This design was run with a modified .lib file in place of the original IHP SG13G2 PDK's. Gate delays, capacitances and power were changed (see the excerpt below), so these are not the results of the original IHP SG13G2. The PDK's .lef, .gds and wire RC files are unchanged.

--- src/rtl/ras_alloc_pkg.sv ---
// Shared types and constants for the return-stack allocator front-end.
package ras_alloc_pkg;

    localparam int PKG_ADDR = 4;
    localparam int OCC_W    = PKG_ADDR + 1;

    typedef enum logic [1:0] {
        INIT   = 2'd0,
        RUN    = 2'd1,
        BUBBLE = 2'd2
    } sched_state_e;

    // Chain descriptor as the allocator expects it, most significant field first.
    typedef struct packed {
        logic [PKG_ADDR-1:0] previous;
        logic [PKG_ADDR-1:0] start;
        logic [PKG_ADDR-1:0] snd;
        logic [PKG_ADDR-1:0] end_node;
        logic [PKG_ADDR-1:0] next_node;
    } vec_desc_t;

    function automatic logic [PKG_ADDR-1:0] desc_start(input vec_desc_t d);
        return d.start;
    endfunction

endpackage

--- src/rtl/ras_occupancy_counter.sv ---
// Node occupancy counter: one optional increment plus a multi-node decrement per
// cycle, clamped to [0, DEPTH], with full/empty flags derived from the count.
module ras_occupancy_counter
    import ras_alloc_pkg::*;
#(
    parameter int W     = OCC_W,
    parameter int DEPTH = 16
) (
    input  logic         clk,
    input  logic         reset,
    input  logic         clr,
    input  logic         add,
    input  logic [W-1:0] sub,
    output logic [W-1:0] count,
    output logic         full,
    output logic         empty
);

    logic [W:0] raised;
    logic [W:0] next_count;

    // Apply the increment first so a merged flush+push nets out as count+1-len.
    always_comb begin
        raised = {1'b0, count} + {{W{1'b0}}, add};
        if (clr) begin
            next_count = '0;
        end else if ({1'b0, sub} >= raised) begin
            next_count = '0;
        end else begin
            next_count = raised - {1'b0, sub};
        end
        if (next_count > (W+1)'(DEPTH)) begin
            next_count = (W+1)'(DEPTH);
        end
    end

    // Count register, cleared by the asynchronous reset.
    always_ff @(posedge clk or posedge reset) begin
        if (reset) begin
            count <= '0;
        end else begin
            count <= next_count[W-1:0];
        end
    end

    assign full  = (count == W'(DEPTH));
    assign empty = (count == '0);

endmodule

--- src/rtl/ras_alloc_scheduler.sv ---
// Arbitrates the allocator's single command slot between flush, pop and push,
// sequences the allocator's initial fetch and the post-flush recovery bubble,
// and tracks how many nodes are currently handed out.
module ras_alloc_scheduler
    import ras_alloc_pkg::*;
#(
    parameter int ADDR          = 4,
    parameter int DEPTH         = 16,
    parameter int INITIAL_FETCH = 0
) (
    input  logic              clk,
    input  logic              reset,
    input  logic              reinit_req,
    input  logic              push_req,
    output logic              push_gnt,
    output logic [ADDR-1:0]   push_addr,
    input  logic              pop_req,
    input  logic [ADDR-1:0]   pop_addr,
    output logic              pop_gnt,
    input  logic              flush_req,
    input  logic [5*ADDR-1:0] flush_desc,
    input  logic [ADDR:0]     flush_len,
    output logic              flush_gnt,
    output logic [ADDR:0]     occupancy,
    output logic              full,
    output logic              empty,
    output logic              busy,
    output logic              al_alloc,
    output logic              al_free,
    output logic              al_reset,
    output logic [ADDR-1:0]   al_reset_addr,
    output logic [ADDR-1:0]   al_free_addr,
    output logic              al_move_vector,
    output logic [5*ADDR-1:0] al_vec_desc,
    output logic              al_size_is_one,
    input  logic [ADDR-1:0]   al_alloc_addr
);

    sched_state_e    state;
    sched_state_e    state_next;
    logic            occ_clr;
    logic            occ_add;
    logic [ADDR:0]   occ_sub;
    logic [ADDR-1:0] chain_start;

    // The chain's first node is reused directly when a push merges with a flush.
    assign chain_start    = flush_desc[3*ADDR +: ADDR];
    assign al_reset_addr  = ADDR'(INITIAL_FETCH);
    assign al_free_addr   = pop_addr;
    assign al_vec_desc    = flush_desc;
    assign al_size_is_one = (flush_len == (ADDR+1)'(1));

    // State register; reset always restarts from the allocator fetch.
    always_ff @(posedge clk or posedge reset) begin
        if (reset) begin
            state <= INIT;
        end else begin
            state <= state_next;
        end
    end

    // Next state: one fetch cycle, one recovery cycle after every flush.
    always_comb begin
        state_next = state;
        case (state)
            INIT:    state_next = RUN;
            RUN: begin
                if (reinit_req) begin
                    state_next = INIT;
                end else if (flush_req) begin
                    state_next = BUBBLE;
                end
            end
            BUBBLE:  state_next = reinit_req ? INIT : RUN;
            default: state_next = INIT;
        endcase
    end

    // Grants, allocator strobes and occupancy commands; everything is gated by
    // reset so nothing is emitted while it is asserted.
    always_comb begin
        push_gnt       = 1'b0;
        push_addr      = al_alloc_addr;
        pop_gnt        = 1'b0;
        flush_gnt      = 1'b0;
        busy           = 1'b0;
        al_alloc       = 1'b0;
        al_free        = 1'b0;
        al_reset       = 1'b0;
        al_move_vector = 1'b0;
        occ_clr        = 1'b0;
        occ_add        = 1'b0;
        occ_sub        = '0;
        if (!reset) begin
            case (state)
                INIT: begin
                    busy     = 1'b1;
                    al_reset = 1'b1;
                end
                BUBBLE: begin
                    busy    = 1'b1;
                    occ_clr = reinit_req;
                end
                RUN: begin
                    if (reinit_req) begin
                        occ_clr = 1'b1;
                    end else if (flush_req) begin
                        flush_gnt      = 1'b1;
                        al_move_vector = 1'b1;
                        occ_sub        = flush_len;
                        if (push_req) begin
                            push_gnt  = 1'b1;
                            al_alloc  = 1'b1;
                            push_addr = chain_start;
                            occ_add   = 1'b1;
                        end
                    end else if (pop_req && !empty) begin
                        pop_gnt = 1'b1;
                        al_free = 1'b1;
                        occ_sub = (ADDR+1)'(1);
                    end else if (push_req && !full) begin
                        push_gnt = 1'b1;
                        al_alloc = 1'b1;
                        occ_add  = 1'b1;
                    end
                end
                default: ;
            endcase
        end
    end

    ras_occupancy_counter #(
        .W     (ADDR + 1),
        .DEPTH (DEPTH)
    ) u_occ (
        .clk   (clk),
        .reset (reset),
        .clr   (occ_clr),
        .add   (occ_add),
        .sub   (occ_sub),
        .count (occupancy),
        .full  (full),
        .empty (empty)
    );

    // A chain longer than the live node count means requester bookkeeping diverged.
    flush_len_check: assert property (@(posedge clk) disable iff (reset)
        flush_gnt |-> (flush_len <= occupancy));

endmodule

--- config.mk ---
export PLATFORM = ihp-sg13g2
export DESIGN_NAME = ras_alloc_scheduler
export DESIGN_NICKNAME = d
export VERILOG_FILES = /design/src/rtl/ras_alloc_pkg.sv /design/src/rtl/ras_occupancy_counter.sv /design/src/rtl/ras_alloc_scheduler.sv
export SDC_FILE = /design/constraint.sdc
export NUM_CORES = 1
export LEC_CHECK = 0
export BUFFER_PORTS_ARGS = -buffer_cell sg13g2_buf_2
export CORE_UTILIZATION = 46
export CTS_BUF_LIST = sg13g2_buf_4 sg13g2_buf_8 sg13g2_buf_16
export DETAILED_ROUTE_END_ITERATION = 6
export LIB_FILES = /design/modified/sg13g2_stdcell_typ_1p20V_25C.lib
export MAX_ROUTING_LAYER = Metal4
export PLACE_DENSITY = 0.83
export RECOVER_POWER = 25
export SLEW_MARGIN = 20
export SYNTH_ARGS = -nofsm -noshare
export SYNTH_HDL_FRONTEND = slang
export SYNTH_SLANG_ARGS = --single-unit
--- constraint.sdc ---
create_clock -name clk -period 6.6 [get_ports clk]
set_input_delay 0.66 -clock clk [delete_from_list [all_inputs] [get_ports clk]]
set_output_delay 0.66 -clock clk [all_outputs]
set_load 0.1 [all_outputs]
--- ihp-sg13g2_excerpts/config.mk ---
# Excerpt of ihp-sg13g2/config.mk
# A value set with ?= is a default, which the design's own settings replace.
export DONT_USE_CELLS += \
sg13g2_lgcp_1 \
sg13g2_sighold \
sg13g2_slgcp_1 \
sg13g2_dfrbp_2
export IO_PLACER_V ?= Metal2
export IO_PLACER_H ?= Metal3
export CORE_MARGIN ?= 17.5
export PLACE_DENSITY ?= 0.65
export MIN_ROUTING_LAYER    ?= Metal2
export MAX_ROUTING_LAYER    ?= Metal5
--- ihp-sg13g2_excerpts/tech.lef ---
# Excerpt of ihp-sg13g2/lef/sg13g2_tech.lef
LAYER Metal2
  TYPE ROUTING ;
  DIRECTION VERTICAL ;
  PITCH 0.48 ;
  WIDTH 0.20 ;
END Metal2
LAYER Metal3
  TYPE ROUTING ;
  DIRECTION HORIZONTAL ;
  PITCH 0.42 ;
  WIDTH 0.20 ;
END Metal3
LAYER Metal4
  TYPE ROUTING ;
  DIRECTION VERTICAL ;
  PITCH 0.48 ;
  WIDTH 0.20 ;
END Metal4
LAYER Metal5
  TYPE ROUTING ;
  DIRECTION HORIZONTAL ;
  PITCH 0.42 ;
  WIDTH 0.20 ;
END Metal5
# Excerpt of ihp-sg13g2/lef/sg13g2_stdcell.lef
SITE CoreSite
  CLASS CORE ;
  SIZE 0.48 BY 3.78 ;
END CoreSite
--- ihp-sg13g2_excerpts/setRC.tcl ---
# Excerpt of ihp-sg13g2/setRC.tcl
# kohm/um and pF/um, for estimates until the routed wires are extracted.
set_layer_rc -layer Metal2 -resistance 2.53519E-03 -capacitance 1.69121E-04
set_layer_rc -layer Metal3 -resistance 1.54329E-03 -capacitance 1.82832E-04
set_layer_rc -layer Metal4 -resistance 6.31424E-04 -capacitance 1.66454E-04
set_layer_rc -layer Metal5 -resistance 6.84051E-04 -capacitance 8.57431E-05
set_wire_rc -signal -resistance 2.07259E-03 -capacitance 1.73072E-04
set_wire_rc -clock -resistance 2.48603E-03 -capacitance 1.44812E-04
--- ihp-sg13g2_excerpts/modified/cells.lib ---
/* Modified .lib (not the original IHP SG13G2 values) */
/* An excerpt, not the whole library; the values are the modified ones that the flow read. It holds,
   for a selection of cell families, the type with the most instances after synthesis (run 1). Some
   cells of the worst setup path after layout (run 1) are included. Delay tables are given for some
   arcs of that path, cut to the rows and columns near its slews and loads. Of an arc's conditions,
   only those that set its delay on the path are kept. The other tables are samples, cut to their
   first index points. Other cells, attributes and tables are omitted. */
/* /design/modified/sg13g2_stdcell_typ_1p20V_25C.lib (modified) */
library (sg13g2_stdcell_typ_1p20V_25C) {
  delay_model : table_lookup;
  capacitive_load_unit (1,pf);
  leakage_power_unit : "1pW";
  time_unit : "1ns";
  voltage_unit : "1V";
  nom_voltage : 1.2;
  power_lut_template (POWER_7x7ds1) {
    variable_1 : input_transition_time;
    variable_2 : total_output_net_capacitance;
  }
  lu_table_template (TIMING_DELAY_7x7ds1) {
    variable_1 : input_net_transition;
    variable_2 : total_output_net_capacitance;
  }
  power_lut_template (passive_POWER_7x1ds1) {
    variable_1 : input_transition_time;
  }
  cell (sg13g2_a21o_1) {
    area : 12.7008;
    cell_leakage_power : 185.206;
    pin (X) {
      direction : "output";
      function : "((A1*A2)+B1)";
    }
    pin (A1) {
      direction : "input";
      capacitance : 0.00290781;
      rise_capacitance : 0.00289968;
      fall_capacitance : 0.00291595;
    }
    pin (A2) {
      direction : "input";
      capacitance : 0.00300385;
      rise_capacitance : 0.00305099;
      fall_capacitance : 0.00295671;
    }
    pin (B1) {
      direction : "input";
      capacitance : 0.00281584;
      rise_capacitance : 0.00288468;
      fall_capacitance : 0.00274702;
    }
  }
  cell (sg13g2_a22oi_1) {
    area : 10.8486;
    pin (Y) {
      direction : "output";
      function : "!((A1*A2)+(B1*B2))";
      timing () {
        related_pin : "A2";
        timing_sense : negative_unate;
        timing_type : combinational;
        when : "(A1 * B1)";
        cell_fall (TIMING_DELAY_7x7ds1) {
          index_1 ("0.0186, 0.0966");
          index_2 ("0.001, 0.0234, 0.039");
          values ( \
            "0.0416088, 0.123283, 0.178498", \
            "0.0675711, 0.155388, 0.210949" \
          );
        }
      }
    }
    pin (A1) {
      direction : "input";
      capacitance : 0.00332086;
      rise_capacitance : 0.00329621;
      fall_capacitance : 0.00334552;
    }
    pin (A2) {
      direction : "input";
      capacitance : 0.00331239;
      rise_capacitance : 0.00336735;
      fall_capacitance : 0.00325743;
    }
    pin (B1) {
      direction : "input";
      capacitance : 0.00325052;
      rise_capacitance : 0.0033973;
      fall_capacitance : 0.00310375;
    }
    pin (B2) {
      direction : "input";
      capacitance : 0.00322647;
      rise_capacitance : 0.00329431;
      fall_capacitance : 0.00315864;
    }
  }
  cell (sg13g2_and2_1) {
    area : 9.072;
    cell_leakage_power : 231.185;
    pin (X) {
      direction : "output";
      function : "(A*B)";
      timing () {
        related_pin : "A";
        timing_sense : positive_unate;
        timing_type : combinational;
        cell_rise (TIMING_DELAY_7x7ds1) {
          index_1 ("0.0186, 0.0966");
          index_2 ("0.001, 0.0234");
          values ( \
            "0.0629826, 0.128328", \
            "0.0935628, 0.159833" \
          );
        }
      }
    }
    pin (A) {
      direction : "input";
      capacitance : 0.00378841;
      rise_capacitance : 0.00379111;
      fall_capacitance : 0.0037857;
    }
    pin (B) {
      direction : "input";
      capacitance : 0.00377882;
      rise_capacitance : 0.00385835;
      fall_capacitance : 0.00369928;
    }
  }
  cell (sg13g2_buf_1) {
    area : 7.2576;
    cell_leakage_power : 223.944;
    pin (X) {
      direction : "output";
      function : "A";
      timing () {
        related_pin : "A";
        timing_sense : positive_unate;
        timing_type : combinational;
        cell_rise (TIMING_DELAY_7x7ds1) {
          index_1 ("0.0186, 0.0966, 0.174, 0.3294");
          index_2 ("0.001, 0.0234, 0.039, 0.0648");
          values ( \
            "0.0472159, 0.109549, 0.150946, 0.219278", \
            "0.0788256, 0.141767, 0.183231, 0.251455", \
            "0.0985986, 0.16224, 0.203626, 0.271965", \
            "0.126263, 0.192569, 0.233877, 0.301907" \
          );
        }
      }
      internal_power () {
        related_pin : "A";
        rise_power (POWER_7x7ds1) {
          index_1 ("0.0186, 0.0966, 0.174");
          index_2 ("0.001, 0.0234, 0.039");
          values ( \
            "0.00611443, 0.00655313, 0.00654186", \
            "0.00582406, 0.00618365, 0.00626582", \
            "0.00586471, 0.0061285, 0.00613772" \
          );
        }
      }
    }
    pin (A) {
      direction : "input";
      capacitance : 0.00321401;
      rise_capacitance : 0.00325568;
      fall_capacitance : 0.00317235;
    }
  }
  cell (sg13g2_dfrbpq_1) {
    area : 48.9888;
    cell_leakage_power : 1194.61;
    pin (Q) {
      direction : "output";
      function : "IQ";
      timing () {
        related_pin : "CLK";
        timing_sense : non_unate;
        timing_type : rising_edge;
        cell_rise (TIMING_DELAY_7x7ds1) {
          index_1 ("0.0186, 0.0966, 0.174");
          index_2 ("0.001, 0.0234, 0.039");
          values ( \
            "0.154749, 0.21934, 0.262223", \
            "0.191944, 0.257105, 0.300103", \
            "0.217356, 0.282398, 0.325384" \
          );
        }
      }
    }
    pin (CLK) {
      direction : "input";
      capacitance : 0.00371137;
      rise_capacitance : 0.00397893;
      fall_capacitance : 0.00339922;
      internal_power () {
        rise_power (passive_POWER_7x1ds1) {
          index_1 ("0.0186, 0.0966, 0.174");
          values ( \
            "0.00640714, 0.00618309, 0.0061984" \
          );
        }
      }
    }
    pin (D) {
      direction : "input";
      capacitance : 0.00190229;
      rise_capacitance : 0.00188877;
      fall_capacitance : 0.00191582;
    }
    pin (RESET_B) {
      direction : "input";
      capacitance : 0.00681612;
      rise_capacitance : 0.00682943;
      fall_capacitance : 0.00680503;
    }
    ff (IQ,IQN) {
      clear : "RESET_B'";
      clocked_on : "CLK";
      next_state : "D";
    }
  }
  cell (sg13g2_inv_1) {
    area : 5.4432;
    cell_leakage_power : 75.6038;
    pin (Y) {
      direction : "output";
      function : "!(A)";
      timing () {
        related_pin : "A";
        timing_sense : negative_unate;
        timing_type : combinational;
        cell_rise (TIMING_DELAY_7x7ds1) {
          index_1 ("0.0186, 0.0966");
          index_2 ("0.001, 0.0234");
          values ( \
            "0.0183026, 0.0755582", \
            "0.0354517, 0.113367" \
          );
        }
      }
    }
    pin (A) {
      direction : "input";
      capacitance : 0.00398576;
      rise_capacitance : 0.00405769;
      fall_capacitance : 0.00391384;
    }
  }
  cell (sg13g2_mux2_1) {
    area : 18.144;
    cell_leakage_power : 344.875;
    pin (X) {
      direction : "output";
      function : "(!S*A0)+(S*A1)";
      timing () {
        related_pin : "S";
        timing_sense : positive_unate;
        timing_type : combinational;
        when : "(!A0 * A1)";
        cell_rise (TIMING_DELAY_7x7ds1) {
          index_1 ("0.174, 0.3294");
          index_2 ("0.001, 0.0234");
          values ( \
            "0.180464, 0.274152", \
            "0.226134, 0.323022" \
          );
        }
      }
    }
    pin (A0) {
      direction : "input";
      capacitance : 0.0035313;
      rise_capacitance : 0.00358522;
      fall_capacitance : 0.00347736;
    }
    pin (A1) {
      direction : "input";
      capacitance : 0.00366345;
      rise_capacitance : 0.00371716;
      fall_capacitance : 0.00360975;
    }
    pin (S) {
      direction : "input";
      capacitance : 0.00641389;
      rise_capacitance : 0.00647267;
      fall_capacitance : 0.00635512;
    }
  }
  cell (sg13g2_nand2_1) {
    area : 7.2576;
    cell_leakage_power : 151.929;
    pin (Y) {
      direction : "output";
      function : "!(A*B)";
    }
    pin (A) {
      direction : "input";
      capacitance : 0.00406916;
      rise_capacitance : 0.00412797;
      fall_capacitance : 0.00401035;
    }
    pin (B) {
      direction : "input";
      capacitance : 0.00419915;
      rise_capacitance : 0.0043654;
      fall_capacitance : 0.00403288;
    }
  }
  cell (sg13g2_nand3b_1) {
    area : 12.7008;
    pin (Y) {
      direction : "output";
      function : "!(!A_N*B*C)";
      timing () {
        related_pin : "C";
        timing_sense : negative_unate;
        timing_type : combinational;
        cell_fall (TIMING_DELAY_7x7ds1) {
          index_1 ("0.0966, 0.174, 0.3294");
          index_2 ("0.001, 0.0234");
          values ( \
            "0.100562, 0.267802", \
            "0.120277, 0.298573", \
            "0.147797, 0.351492" \
          );
        }
      }
    }
    pin (A_N) {
      direction : "input";
      capacitance : 0.00313381;
      rise_capacitance : 0.00317605;
      fall_capacitance : 0.00309155;
    }
    pin (B) {
      direction : "input";
      capacitance : 0.00419206;
      rise_capacitance : 0.00434109;
      fall_capacitance : 0.00404301;
    }
    pin (C) {
      direction : "input";
      capacitance : 0.00421567;
      rise_capacitance : 0.00438672;
      fall_capacitance : 0.00404463;
    }
  }
  cell (sg13g2_nor2_1) {
    area : 7.2576;
    cell_leakage_power : 202.333;
    pin (Y) {
      direction : "output";
      function : "!(A+B)";
      timing () {
        related_pin : "A";
        timing_sense : negative_unate;
        timing_type : combinational;
        cell_fall (TIMING_DELAY_7x7ds1) {
          index_1 ("0.174, 0.3294, 0.6408");
          index_2 ("0.001, 0.0234");
          values ( \
            "0.0585314, 0.139608", \
            "0.0762879, 0.186604", \
            "0.100255, 0.255713" \
          );
        }
      }
    }
    pin (A) {
      direction : "input";
      capacitance : 0.00301027;
      rise_capacitance : 0.00298206;
      fall_capacitance : 0.00303849;
    }
    pin (B) {
      direction : "input";
      capacitance : 0.00288987;
      rise_capacitance : 0.00296284;
      fall_capacitance : 0.00281689;
    }
  }
  cell (sg13g2_o21ai_1) {
    area : 9.072;
    cell_leakage_power : 282.407;
    pin (Y) {
      direction : "output";
      function : "!((A1+A2)*B1)";
      timing () {
        related_pin : "A1";
        timing_sense : negative_unate;
        timing_type : combinational;
        cell_rise (TIMING_DELAY_7x7ds1) {
          index_1 ("0.0186, 0.0966, 0.174");
          index_2 ("0.001, 0.0234");
          values ( \
            "0.0481259, 0.161011", \
            "0.0686508, 0.184343", \
            "0.0819965, 0.204311" \
          );
        }
      }
    }
    pin (A1) {
      direction : "input";
      capacitance : 0.00465274;
      rise_capacitance : 0.00478057;
      fall_capacitance : 0.00452491;
    }
    pin (A2) {
      direction : "input";
      capacitance : 0.00461003;
      rise_capacitance : 0.00486801;
      fall_capacitance : 0.00435205;
    }
    pin (B1) {
      direction : "input";
      capacitance : 0.00442929;
      rise_capacitance : 0.00455348;
      fall_capacitance : 0.0043051;
    }
  }
  cell (sg13g2_or3_1) {
    area : 12.7008;
    cell_leakage_power : 290.177;
    pin (X) {
      direction : "output";
      function : "(A+B+C)";
      timing () {
        related_pin : "B";
        timing_sense : positive_unate;
        timing_type : combinational;
        cell_fall (TIMING_DELAY_7x7ds1) {
          index_1 ("0.0186, 0.0966");
          index_2 ("0.001, 0.0234");
          values ( \
            "0.121702, 0.192939", \
            "0.148458, 0.219951" \
          );
        }
      }
    }
    pin (A) {
      direction : "input";
      capacitance : 0.00332061;
      rise_capacitance : 0.00333416;
      fall_capacitance : 0.00330708;
    }
    pin (B) {
      direction : "input";
      capacitance : 0.00323537;
      rise_capacitance : 0.00328241;
      fall_capacitance : 0.00318833;
    }
    pin (C) {
      direction : "input";
      capacitance : 0.00307594;
      rise_capacitance : 0.00319922;
      fall_capacitance : 0.00295268;
    }
  }
  cell (sg13g2_tielo) {
    area : 7.2576;
    cell_leakage_power : 86.1935;
    pin (L_LO) {
      direction : "output";
      function : "0";
    }
  }
  cell (sg13g2_xnor2_1) {
    area : 14.5152;
    cell_leakage_power : 405.115;
    pin (Y) {
      direction : "output";
      function : "!(A^B)";
      timing () {
        related_pin : "B";
        timing_sense : non_unate;
        timing_type : combinational;
        cell_rise (TIMING_DELAY_7x7ds1) {
          index_1 ("0.174, 0.3294");
          index_2 ("0.001, 0.0234, 0.039");
          values ( \
            "0.111825, 0.300596, 0.410135", \
            "0.14065, 0.372598, 0.492247" \
          );
        }
      }
      internal_power () {
        related_pin : "B";
        rise_power (POWER_7x7ds1) {
          index_1 ("0.0186, 0.0966");
          index_2 ("0.001, 0.0234");
          values ( \
            "0.00525008, 0.00522826", \
            "0.00502753, 0.00513158" \
          );
        }
      }
    }
    pin (A) {
      direction : "input";
      capacitance : 0.00803916;
      rise_capacitance : 0.00808662;
      fall_capacitance : 0.0079917;
    }
    pin (B) {
      direction : "input";
      capacitance : 0.00727628;
      rise_capacitance : 0.00730674;
      fall_capacitance : 0.00724582;
    }
  }
}
The following results are with the modified .lib, not the original.
Cells and area after synthesis (run 1), for the excerpt's cell types --
Instances and area:
- buf_1 | number 32, total area 232.2 µm²
- nand2_1 | number 16, total area 116.1 µm²
- nor2_1 | number 14, total area 101.6 µm²
- o21ai_1 | number 13, total area 117.9 µm²
- xnor2_1 | number 10, total area 145.2 µm²
- a21o_1 | number 9, total area 114.3 µm²
- mux2_1 | number 8, total area 145.2 µm²
- dfrbpq_1 | number 7, total area 342.9 µm²
- inv_1 | number 7, total area 38.1 µm²
- and2_1 | number 6, total area 54.4 µm²
- nand3b_1 | number 3, total area 38.1 µm²
- a22oi_1 | number 3, total area 32.5 µm²
- or3_1 | number 2, total area 25.4 µm²
- tielo | number 1, total area 7.3 µm²
- types not in the excerpt (22) | number 58, total area 691.3 µm²
- total | number 189, total area 2202.6 µm²

Worst setup path after layout (run 1), arc by arc --
With extracted wires. A load is pins plus wire; the timer also models wire resistance, so a delay can differ from the table's value at that load.
Start of the path: path type in2reg, input arrival 0.6600 ns
Arc by arc:
- buf_1 | pins A->X, transitions rise->rise, input wire delay 0.0000 ns, slew at the input 0.0001 ns, fanout 6, output load 0.0277 pF, cell delay 0.1131 ns, output arrival 0.7732 ns
- buf_1 | pins A->X, transitions rise->rise, input wire delay 0.0002 ns, slew at the input 0.1126 ns, fanout 8, output load 0.0448 pF, cell delay 0.2021 ns, output arrival 0.9755 ns
- nand3b_1 | pins C->Y, transitions rise->fall, input wire delay 0.0007 ns, slew at the input 0.1780 ns, fanout 3, output load 0.0178 pF, cell delay 0.2552 ns, output arrival 1.2315 ns
- nor3_2 | pins B->Y, transitions fall->rise, input wire delay 0.0003 ns, slew at the input 0.2138 ns, fanout 4, output load 0.0272 pF, cell delay 0.2105 ns, output arrival 1.4422 ns
- xnor2_1 | pins B->Y, transitions rise->rise, input wire delay 0.0006 ns, slew at the input 0.1872 ns, fanout 4, output load 0.0243 pF, cell delay 0.3131 ns, output arrival 1.7559 ns
- mux2_1 | pins S->X, transitions rise->rise, input wire delay 0.0003 ns, slew at the input 0.2816 ns, fanout 1, output load 0.0041 pF, cell delay 0.2252 ns, output arrival 1.9814 ns
- a22oi_1 | pins A2->Y, transitions rise->fall, input wire delay 0.0000 ns, slew at the input 0.0566 ns, fanout 1, output load 0.0084 pF, cell delay 0.0823 ns, output arrival 2.0637 ns
- or3_1 | pins B->X, transitions fall->fall, input wire delay 0.0001 ns, slew at the input 0.0739 ns, fanout 2, output load 0.0119 pF, cell delay 0.1752 ns, output arrival 2.2391 ns
- nand4_1 | pins C->Y, transitions fall->rise, input wire delay 0.0002 ns, slew at the input 0.0572 ns, fanout 1, output load 0.0053 pF, cell delay 0.0738 ns, output arrival 2.3131 ns
- nand3_1 | pins C->Y, transitions rise->fall, input wire delay 0.0000 ns, slew at the input 0.0814 ns, fanout 1, output load 0.0046 pF, cell delay 0.1184 ns, output arrival 2.4316 ns
- a221oi_1 | pins B1->Y, transitions fall->rise, input wire delay 0.0000 ns, slew at the input 0.0878 ns, fanout 4, output load 0.0166 pF, cell delay 0.2241 ns, output arrival 2.6557 ns
- nor2_1 | pins A->Y, transitions rise->fall, input wire delay 0.0002 ns, slew at the input 0.2269 ns, fanout 1, output load 0.0041 pF, cell delay 0.0773 ns, output arrival 2.7332 ns
At the end point: data arrival time 2.7332 ns, data required time 6.6413 ns, path slack 3.9081 ns

The following results are with the modified .lib, not the original.
==> summary.md, run 1 <==
| Metric | Value |
|---|---|
| Root buffer cell | buf_4 |
| Max cap viols | 0 |
| Total gr overflow | 0 |
| Largest net degree at the start of global routing | 9 |
| Final Skew | 0.00680 ns |
| Final Setup Violations | 0 |
| Metal3 wire length | 2.23 mm |
| Actual slew at the worst max-slew pin | 0.431 ns |
| Unrepaired setup endpoints after global routing | false |
| Flop pwr share | 17.4% |
| Largest family of logic cells by synthesized area | simple AND/OR/NAND/NOR gates |
| # rows | 17 |
| WL Metal2 | 2.70 mm |
| Critical Path AT | 2.73 ns |
| Endpoints failing hold | 0 |
| Die X | 104 um |
| Vias per cell | 6.12 |
| Vias | 1,272 |
| WL final | 5.04 mm |
| GRT Resource Usage Total | 9.63% |
| Total core area | 0.00441 mm^2 |
| Rel. slew slack | 82.8% |
| Final net count | 248 |
| P per Cell Area | 142 mW/mm^2 |
| Initial core utilization | 49.9% |
| TritonCTS buffer count | 3 |
| Cells after Synth | 189 |
| Final critical-path share of the clock period | 40.8% |
| Vias in the first global route | 1,337 |
| Synth cell types | 36 |
| Die Ht | 104 um |
| Ratio of cells with drive above 1 in the final layout | 25.5% |
| CP Class | in -> reg |
| VDD IR max | 0.000890 V |
| CTS tree | done |
| Port bufs | 42 |
| Setup TNS | 0 ns |
| Combinational share of power | 73.0% |
| Clock Pin Slew Worst Setup and Hold Paths | 0.04 ns |
| Hold Crit Class | reg -> reg |
| Sequential fraction of the synthesis area | 15.6% |
| Die area | 0.0109 mm^2 |
| Fmax | 371 MHz |
| Warning count from the yosys run | 1 |
| Synth Cell Area | 0.00220 mm^2 |
| Pins over their fanout limit | 0 |
| Antenna fix cells | 0 |
| Status | completed |
| Crit. End Element | register |
| Power Internal | 0.000129 W |
| Crit path launch | flush_req |
| CP startpoint kind | primary input |
| Well Taps | 0 |
| Mux contribution to synthesized area | 9.31% |
| Setup bufs post-CTS | 0 |
| Post-synthesis register bit count | 7 |
| WP data required | 6.64 ns |
| Metal4 routed WL | 110 um |
| Hold_ws | 0.350 ns |
| Min-delay src | state[1]$_DFFE_PP0P_ |
| Initial DRT Pass Iterations | 4 |
| Routability congestion estimate | 0.638 |
| XOR/XNOR share of the synthesized area | 8.57% |
| Max-slew violations | 0 |
| Worst reg2reg startpoint | u_occ.count[3]$_DFF_PP0_ |
| Initial DRC Count | 67 |
| CTS resizes | 0 |
| Post-cts hold buffer count | 0 |
| Clock Latency Late Sink | 0.17 ns |
| # DRC | 0 |
| Clk network pwr share | 9.6% |
| Clock Sinks | 7 |
| Initial antenna violation count | 0 |
| P&R area growth vs syn | 9.31% |
| Crit path time final | 2.69 ns |
| Sw frac | 62.1% |
| H-tree Lvls | 1 |
| DPL Wire Length | 4.25 mm |
| Post-synthesis compound-gate area fraction | 15.6% |
| CP Max Fanout | 8 |
| Clock Path Buffers | 2 |
| WL/cell | 24.3 um |
| Pleak | 215 nW |
| Simple-gate share of the synthesized area | 36.2% |
| First-pass GRT wire length | 8.35 mm |
| Net switching power | 0.000212 W |
| Ports | 87 |
| Post-route ant nets | 0 |
| Syn Area/Cell | 11.7 um^2 |
| Primary FF master, synth | dfrbpq_1 |
## power groups by stage
stage / registers, W / logic [W] / clock network [W]
global placement: 0.0000594 / 0.000245 / 0
floorplan: 0.0000897 / 0.000196 / 0
finish: 0.0000594 / 0.000249 / 0.0000328
detailed placement: 0.0000596 / 0.000246 / 0
CTS: 0.0000593 / 0.000247 / 0.0000334
global route: 0.0000603 / 0.000266 / 0.0000359
## cells in the final DEF (no fill, tap or decap)
cell,instances
buf_2,40
nand2_1,16
nor2_1,14
o21ai_1,13
xnor2_1,10
a21o_1,9
inv_1,8
mux2_1,8
nand3_1,7
nand2b_1,7
buf_1,7
dfrbpq_1,7
and2_1,6
and3_1,4
nor3_1,4
nor4_1,4
nand4_1,4
a21oi_1,4
tielo,4
nand3b_1,3
mux2_2,3
xor2_1,3
a22oi_1,3
a221oi_1,3
buf_4,3
nor2b_1,2
or2_1,2
nor3_2,2
or3_1,2
nor2b_2,1
nor2_2,1
nor4_2,1
and4_1,1
or3_2,1
or4_2,1
## sequential cells by signal, indices dropped and copies added (netlist names)
name         count
state            2
u_occ.count      5
## critical path, stage by stage
cell and delay, ns:
buf_1 0.11, buf_1 0.20, nand3b_1 0.26, nor3_2 0.21, xnor2_1 0.31, mux2_1 0.23, a22oi_1 0.08, or3_1 0.18
nand4_1 0.07, nand3_1 0.12, a221oi_1 0.22, nor2_1 0.08
## cell type report
type,instances,area (um^2)
clock inverters,1,5.44
repair buffers,47,414
clock buffers,3,43.5
inverters,7,38.1
fillers,273,2000
tie cells,4,29.0
multi-input cells,139,1530
flip-flops and latches,7,343
## through the flow
step | worst slack [ns] | std cells | total power [W] | instance area [um^2] | util [%]
after floorplan | 3.69 | 192 | 0.000286 | 2220 | -
after global placement | 3.87 | 204 | 0.000304 | 2360 | 53.6
after detailed placement | 3.82 | 204 | 0.000306 | 2360 | 53.6
after CTS | 3.98 | 208 | 0.000340 | 2410 | 54.7
after global routing | 3.75 | 208 | 0.000362 | 2410 | 54.6
final | 3.91 | 208 | 0.000341 | 2410 | 54.6
## cell usage after synthesis (all sizes together) (7+ instances only)
library cell  count  share of area (%)
mux2             11                9.3
nand2b            7                2.9
nand2            16                5.3
a21o              9                5.2
buf              35                 13
o21ai            13                5.4
nor2             15                5.1
dfrbpq            7                 16
xnor2            10                6.6
nand3             7                2.9
inv               7                1.7
## per-layer routing
layer | share of wire [%] | up-vias | GRT usage (%)
Metal4 | 2.2 | 0 | 0.316
Metal2 | 54 | 581 | 17.4
Metal3 | 44 | 27 | 10.8
Metal5 | 0 | - | -
Metal1 | - | 664 | -
## logic make-up after synthesis
logic type / count (synthesis)
AO/OA/AOI/OAI: 32
XOR/XNOR: 13
buffers and inverters: 42
flip-flops: 7
multiplexers: 11
other: 1
AND/OR/NAND/NOR: 83
## final timing paths
path                                            endpoint  slack (ns)  depth (start not counted)
worst max-delay path            u_occ.count[1]$_DFF_PP0_        3.91                         12
worst min-delay path                state[1]$_DFFE_PP0P_        0.35                          1
worst max register to register  u_occ.count[1]$_DFF_PP0_        4.08                         10
worst min register to register      state[1]$_DFFE_PP0P_        0.35                          1
max in group asynchronous       u_occ.count[1]$_DFF_PP0_        5.63                          2
min in group asynchronous       u_occ.count[4]$_DFF_PP0_        0.94                          2
No activity file was read; power rests on OpenSTA's default activity.
==> run 2: changes to the inputs <==
--- a/config.mk
+++ b/config.mk
@@ -6,12 +6,12 @@
 export NUM_CORES = 1
 export LEC_CHECK = 0
 export BUFFER_PORTS_ARGS = -buffer_cell sg13g2_buf_2
-export CORE_UTILIZATION = 46
+export CORE_UTILIZATION = 42
 export CTS_BUF_LIST = sg13g2_buf_4 sg13g2_buf_8 sg13g2_buf_16
 export DETAILED_ROUTE_END_ITERATION = 6
 export LIB_FILES = /design/modified/sg13g2_stdcell_typ_1p20V_25C.lib
 export MAX_ROUTING_LAYER = Metal4
-export PLACE_DENSITY = 0.83
+export PLACE_DENSITY = 0.8
 export RECOVER_POWER = 25
 export SLEW_MARGIN = 20
 export SYNTH_ARGS = -nofsm -noshare
==> constraint.sdc (replaced) <==
create_clock -name clk -period 2.4 [get_ports clk]
set_input_delay 0.24 -clock clk [delete_from_list [all_inputs] [get_ports clk]]
set_output_delay 0.24 -clock clk [all_outputs]
set_load 0.1 [all_outputs]
The following results are with the modified .lib, not the original.
==> run 2 against run 1 <==
Against the previous run:
- sequential power increased to 2.7 times the previous value
- first-iteration DRC count increased by 51%
- register-to-register slack got worse by 3.9 ns
- count of clock-buffer cells in the layout unchanged
- worst hold slack got worse by 0.10 ns
- critical endpoint is now u_occ.count[0]$_DFF_PP0_
- highest routed layer unchanged
==> summary.md, run 2 (same netlist as run 1, synthesis figures left out) <==
| Metric | Value |
|---|---|
| Status | completed |
| Total gr overflow | 0 (unchanged) |
| Initial DRT Pass Iterations | 4 (unchanged) |
| Pins over their fanout limit | 0 (unchanged) |
| Worst setup margin | 0.167 ns (-3.74 ns) |
| Worst reg2reg startpoint | state[0]$_DFFE_PP0P_ |
| CP Max Fanout | 8 (unchanged) |
| Pleak | 256 nW (+19%) |
| Max-slew violations | 0 (unchanged) |
| CTS resizes | 0 (unchanged) |
| VDD IR max | 0.00373 V (+320%) |
| Min-delay src | reinit_req |
| P&R area growth vs syn | 12.9% |
| Finished Cell Area | 0.00249 mm^2 (+3.3%) |
| Final Skew | 0.00903 ns (+0.00222 ns) |
| Worst R2R End | u_occ.count[0]$_DFF_PP0_ |
| Final-layout fill cell count | 301 (+10%) |
| Critical Path AT | 2.28 ns (-0.45 ns) |
| FF-to-FF path depth | 10 (unchanged) |
| Fmax | 448 MHz |
| Hold path cells | 2 (+1) |
| Combinational share of power | 73.4% (+0.4 points) |
| First-pass GRT wire length | 8.50 mm (+1.8%) |
| Clock Pin Slew Worst Setup and Hold Paths | 0.05 ns (about the same) |
| Vias per cell | 6.12 (about the same) |
| WL/cell | 23.5 um (-3.0%) |
| Initial antenna violation count | 0 (unchanged) |
| WP data required | 2.44 ns (-4.20 ns) |
| Largest net degree at the start of global routing | 9 (unchanged) |
| Endpoints failing hold | 0 (unchanged) |
| Reg2Reg Setup Slack | 0.17 ns (-3.91 ns) |
| TritonCTS buffer count | 3 (unchanged) |
| Power Internal | 0.000374 W (+190%) |
| P per Cell Area | 387 mW/mm^2 (+170%) |
| Final cell count without fillers | 217 (+4.3%) |
| Flop pwr share | 16.8% (-0.6 points) |
| Sw frac | 61.1% (-0.97 points) |
| Clock Sinks | 7 (unchanged) |
| Hold Crit Class | in -> reg |
| Pre-CTS WS | 0.114 ns (-3.70 ns) |
| GRT Resource Usage Total | 9.15% (-0.47 points) |
| Hold Path Sink | state[0]$_DFFE_PP0P_ |
| CTS tree | done |
| Final critical-path share of the clock period | 93.1% |
| Vias | 1,327 (+4.3%) |
| Actual slew at the worst max-slew pin | 0.288 ns (-0.142 ns) |
| # DRC | 0 (unchanged) |
| CP startpoint kind | register |
| CP Class | reg -> reg |
| Dpl cell area | 0.00242 mm^2 (+2.3%) |
| Crit. End Element | register |
| Final net count | 257 (+3.6%) |
| Initial core utilization | 45.0% (-5.0 points) |
| Well Taps | 0 (unchanged) |
| Initial DRC Count | 101 (+51%) |
| Ratio of cells with drive above 1 in the final layout | 27.6% (+2.2 points) |
| Top flop regs | u_occ.count (5), state (2) |
| Vias in the first global route | 1,390 (+4.0%) |
| Hold_ws | 0.245 ns (-0.104 ns) |
| Root buffer cell | buf_4 |
| Antenna fix cells | 0 (unchanged) |
| Post-route ant nets | 0 (unchanged) |
| Final Setup Violations | 0 (unchanged) |
| Die Ht | 107 um (+3.1%) |
| Total core area | 0.00490 mm^2 (+11%) |
| Routability congestion estimate | 0.684 (+7.3%) |
| DPL Wire Length | 4.33 mm (+1.8%) |
| Max cap viols | 0 (unchanged) |
| Crit path time final | 2.23 ns |
| H-tree Lvls | 1 (unchanged) |
| Commonest non-fill, non-tap cell in the layout | buf_2 |
| Die X | 107 um (+3.1%) |
| Number of flip-flops in the largest register | 5 (unchanged) |
| Clk network pwr share | 9.8% (+0.2 points) |
| # rows | 18 (+1) |
| Clock Path Buffers | 2 (unchanged) |
| Post-Place Cells | 210 (+2.9%) |
| Largest Register | u_occ.count |
| Port bufs | 42 (unchanged) |
| Clock Latency Late Sink | 0.17 ns (about the same) |
| Die area | 0.0115 mm^2 (+6.3%) |
| Commonest cells after routing, fill and taps aside | 42 x buf_2, 16 x nand2_1, 14 x buf_1 |
| Net switching power | 0.000588 W (+180%) |
| Ports | 87 (unchanged) |
| WL final | 5.10 mm (+1.2%) |
| Rel. slew slack | 88.5% (+5.7 points) |
==> run 2: changes by cell type in the layout (fill, tap and decap cells not counted) <==
| cell | before | now |
|---|---|---|
| nor2_2 | 1 | 2 |
| buf_1 | 7 | 14 |
| nor2_1 | 14 | 13 |
| dfrbpq_1 | 7 | 3 |
| dfrbpq_2 | 0 | 4 |
| buf_2 | 40 | 42 |
==> run 2: area by class of cell <==
cell class	instances	area (um^2)	share of cell area [%]
multi-input cells	139	1540	61.9
inverters	7	38.1	1.53
clock inverters	1	5.44	0.219
flip-flops and latches	7	350	14.1
clock buffers	3	43.5	1.75
tie cells	4	29.0	1.17
repair buffers	56	483	19.4
==> run 2: power groups by stage <==
| stage | registers (W) | clock network, W | logic [W] |
|---|---|---|---|
| 4_1_cts | 0.000163 | 0.0000956 | 0.000689 |
| 3_3_place_gp | 0.000163 | 0 | 0.000680 |
| 2_1_floorplan | 0.000250 | 0 | 0.000538 |
| 5_1_grt | 0.000168 | 0.000102 | 0.000758 |
| 6_report | 0.000162 | 0.0000941 | 0.000707 |
| 3_5_place_dp | 0.000164 | 0 | 0.000687 |
==> run 2: per-layer routing <==
metal | vias up | GRT usage (%) | wire [um]
Metal3 | 48 | 10.8 | 2300
Metal5 | - | - | 0
Metal4 | 0 | 0.213 | 200
Metal1 | 682 | - | -
Metal2 | 597 | 16.0 | 2610
==> run 2: how the worst max path moves through the flow <==
stage                                   from  cells past startpoint                        to
floorplan           u_occ.count[0]$_DFF_PP0_                     11  u_occ.count[0]$_DFF_PP0_
finish                  state[0]$_DFFE_PP0P_                     10  u_occ.count[0]$_DFF_PP0_
global placement    u_occ.count[3]$_DFF_PP0_                     10  u_occ.count[2]$_DFF_PP0_
detailed placement  u_occ.count[3]$_DFF_PP0_                     10  u_occ.count[2]$_DFF_PP0_
global route            state[0]$_DFFE_PP0P_                     10  u_occ.count[2]$_DFF_PP0_
CTS                 u_occ.count[3]$_DFF_PP0_                     10  u_occ.count[0]$_DFF_PP0_
==> run 2: critical path, stage by stage, from the launching register on <==
cell and delay [ns]:
dfrbpq_1 0.29, nor2b_2 0.20, nand3_1 0.25, or4_2 0.30, xor2_1 0.17, xnor2_1 0.20, or3_1 0.20, nand4_1 0.08
nand3_1 0.12, a221oi_1 0.23, nor2_1 0.07
==> run 2: timing repair <==
item,CTS,global route
hold buffers,0,0
setup buffers,0,3
endpoints found under the hold margin,0,0
setup endpoints to repair,0,4
==> run 2: per-stage QoR <==
step / power, W / TNS (ns) / utilization (%)
global route: 0.00103 / -0.00575 / 50.8
finish: 0.000963 / 0 / 50.8
detailed placement: 0.000851 / 0 / 49.3
global placement: 0.000843 / 0 / 49.3
floorplan: 0.000788 / 0 / -
CTS: 0.000948 / 0 / 50.3
==> run 3: changes to the inputs <==
==> constraint.sdc (replaced) <==
create_clock -name clk -period 2.4 [get_ports clk]
set_input_delay 0.12 -clock clk [delete_from_list [all_inputs] [get_ports clk]]
set_output_delay 0.12 -clock clk [all_outputs]
set_load 0.1 [all_outputs]
The following results are with the modified .lib, not the original.
==> run 3 against run 2 <==
Against the previous run:
- total power decreased by 0.85%
- utilization shrank 0.15 points
- routed wire length shrank 1.6%
- fmax is 1.2% lower
- final area shrank 0.29%
- worst hold slack worse by 0.12 ns
- critical endpoint is now u_occ.count[1]$_DFF_PP0_
- first-iteration DRC count increased by 11%
- sequential power about the same
- register-to-register slack got worse by 0.03 ns
- sequential cell count unchanged
- setup slack lost 0.028 ns
==> summary.md, run 3 (same netlist as run 1, synthesis figures left out) <==
| Metric | Value |
|---|---|
| Buf/Inv on CP | 0 (unchanged) |
| Post-Place Cells | 210 (unchanged) |
| Final cell count without fillers | 216 (-0.46%) |
| Total gr overflow | 0 (unchanged) |
| Crit path time final | 2.26 ns (+0.0279 ns) |
| Well Taps | 0 (unchanged) |
| Endpoints failing hold | 0 (unchanged) |
| CP startpoint kind | register |
| Final net count | 256 (-0.39%) |
| Largest net degree at the start of global routing | 9 (unchanged) |
| Total core area | 0.00490 mm^2 (unchanged) |
| Number of flip-flops in the largest register | 5 (unchanged) |
| Antenna fix cells | 0 (unchanged) |
| CP max-delay cell | mux2_2 |
| CP Class | reg -> reg |
| Pleak | 256 nW (about the same) |
| CTS tree | done |
| Post-route ant nets | 0 (unchanged) |
| Clk network pwr share | 9.6% (-0.2 points) |
| Initial DRT Pass Iterations | 4 (unchanged) |
| WL/cell | 23.2 um (-1.2%) |
| Max cap viols | 0 (unchanged) |
| Vias in the first global route | 1,385 (-0.36%) |
| Initial DRC Count | 112 (+11%) |
| Fmax | 442 MHz (-1.2%) |
| Net switching power | 0.000586 W (-0.41%) |
| Initial antenna violation count | 0 (unchanged) |
| Pre-CTS WS | 0.135 ns (+0.0209 ns) |
| Hold Crit Class | in -> reg |
| First-pass GRT wire length | 8.32 mm (-2.2%) |
| Final critical-path share of the clock period | 94.2% (+1.2 points) |
| Max-slew violations | 0 (unchanged) |
| # DRC | 0 (unchanged) |
| Hold path cells | 2 (unchanged) |
| Die area | 0.0115 mm^2 (unchanged) |
| Setup TNS | 0 ns (unchanged) |
| Ratio of cells with drive above 1 in the final layout | 27.8% (+0.13 points) |
| P per Cell Area | 385 mW/mm^2 (-0.56%) |
| Critical Path AT | 2.30 ns (+0.02 ns) |
| Power Internal | 0.000368 W (-1.5%) |
| Routability congestion estimate | 0.683 (about the same) |
| Initial core utilization | 45.0% (unchanged) |
| Unrepaired setup endpoints after global routing | false |
| CP Cell Sequence | nor4_2, mux2_2, or4_2, xor2_1, xnor2_1, or3_1, nand4_1, nand3_1, a221oi_1, nor2_1 |
| Family with the most delay on the worst path | simple AND/OR/NAND/NOR gates |
| Commonest cells after routing, fill and taps aside | 42 x buf_2, 16 x nand2_1, 13 x nor2_1, 13 x o21ai_1, 13 x buf_1 |
| Core Util, Final | 50.6% (-0.15 points) |
| Final Skew | 0.00635 ns (-0.00267 ns) |
| Die X | 107 um (unchanged) |
| Commonest non-fill, non-tap cell in the layout | buf_2 |
| CP Max Fanout | 7 (-1) |
| Final Setup Violations | 0 (unchanged) |
| Port bufs | 42 (unchanged) |
| CP peak stage delay | 0.34 ns (+0.04 ns) |
| Min-delay src | reinit_req |
| Hold_ws | 0.129 ns (-0.117 ns) |
| GRT Resource Usage Total | 8.96% (-0.19 points) |
| Worst reg2reg startpoint | u_occ.count[3]$_DFF_PP0_ |
| Clock Latency Late Sink | 0.17 ns (about the same) |
| Worst R2R End | u_occ.count[1]$_DFF_PP0_ |
| Worst setup margin | 0.139 ns (-0.0279 ns) |
| P&R area growth vs syn | 12.6% |
| Clock Sinks | 7 (unchanged) |
| Clock Pin Slew Worst Setup and Hold Paths | 0.04 ns (about the same) |
| Actual slew at the worst max-slew pin | 0.295 ns (+0.00658 ns) |
| Pins over their fanout limit | 0 (unchanged) |
| Vias per cell | 6.22 (+1.7%) |
| Reg2Reg Setup Slack | 0.14 ns (-0.03 ns) |
| WL final | 5.02 mm (-1.6%) |
| Root buffer cell | buf_4 |
| FF-to-FF path depth | 10 (unchanged) |
| Status | completed |
| Combinational share of power | 73.3% (about the same) |
| Rel. slew slack | 88.2% (-0.26 points) |
| VDD IR max | 0.00360 V (-3.6%) |
| Largest Register | u_occ.count |
| Flop pwr share | 17.1% (+0.3 points) |
| Vias | 1,343 (+1.2%) |
| Sw frac | 61.4% (+0.27 points) |
| Die Ht | 107 um (unchanged) |
| WP data required | 2.44 ns (about the same) |
| Top flop regs | u_occ.count (5), state (2) |
| TritonCTS buffer count | 3 (unchanged) |
| DPL Wire Length | 4.20 mm (-2.9%) |
| Clock Path Buffers | 2 (unchanged) |
| # rows | 18 (unchanged) |
| Hold Path Sink | state[0]$_DFFE_PP0P_ |
| Crit. End Element | register |
| H-tree Lvls | 1 (unchanged) |
| Ports | 87 (unchanged) |
[run 3: metrics by stage]
stage	cell area, um^2	total power [W]
after floorplan	2240	0.000788
after global placement	2420	0.000844
after detailed placement	2420	0.000852
after CTS	2470	0.000947
after global routing	2480	0.00102
final	2480	0.000954
[run 3: layout make-up]
type | count | area, um^2
tie cells | 4 | 29.0
flip-flops and latches | 7 | 350
multi-input cells | 139 | 1540
clock inverters | 1 | 5.44
fillers | 308 | 2420
repair buffers | 55 | 475
inverters | 7 | 38.1
clock buffers | 3 | 43.5
[run 3: worst max-delay path by stage]
stage / startpoint / slack, ns / to / depth (start not counted)
finish: u_occ.count[3]$_DFF_PP0_ / 0.14 / u_occ.count[1]$_DFF_PP0_ / 10
global route: u_occ.count[3]$_DFF_PP0_ / 0.01 / u_occ.count[2]$_DFF_PP0_ / 10
CTS: u_occ.count[3]$_DFF_PP0_ / 0.12 / u_occ.count[1]$_DFF_PP0_ / 10
detailed placement: u_occ.count[3]$_DFF_PP0_ / 0.13 / u_occ.count[1]$_DFF_PP0_ / 10
global placement: u_occ.count[3]$_DFF_PP0_ / 0.20 / u_occ.count[1]$_DFF_PP0_ / 10
floorplan: u_occ.count[0]$_DFF_PP0_ / 0.03 / u_occ.count[0]$_DFF_PP0_ / 11
[run 3: layer usage]
metal / global-route usage (%) / vias to the layer above / wire, um
Metal5: - / - / 0
Metal4: 0.128 / 0 / 194
Metal1: - / 680 / -
Metal2: 15.6 / 612 / 2570
Metal3: 10.6 / 51 / 2250
[run 3: timing repair]
item | 4_1_cts | 5_1_grt
endpoints found under the setup margin | 0 | 4
hold buffers | 0 | 0
gates resized for setup | 0 | 0
setup buffers | 0 | 2
[run 3: power by group through the flow]
stage | registers (W) | logic [W] | clock network [W]
global route | 0.000168 | 0.000747 | 0.000100
detailed placement | 0.000164 | 0.000688 | 0
global placement | 0.000162 | 0.000682 | 0
finish | 0.000163 | 0.000700 | 0.0000916
floorplan | 0.000250 | 0.000538 | 0
CTS | 0.000163 | 0.000690 | 0.0000938
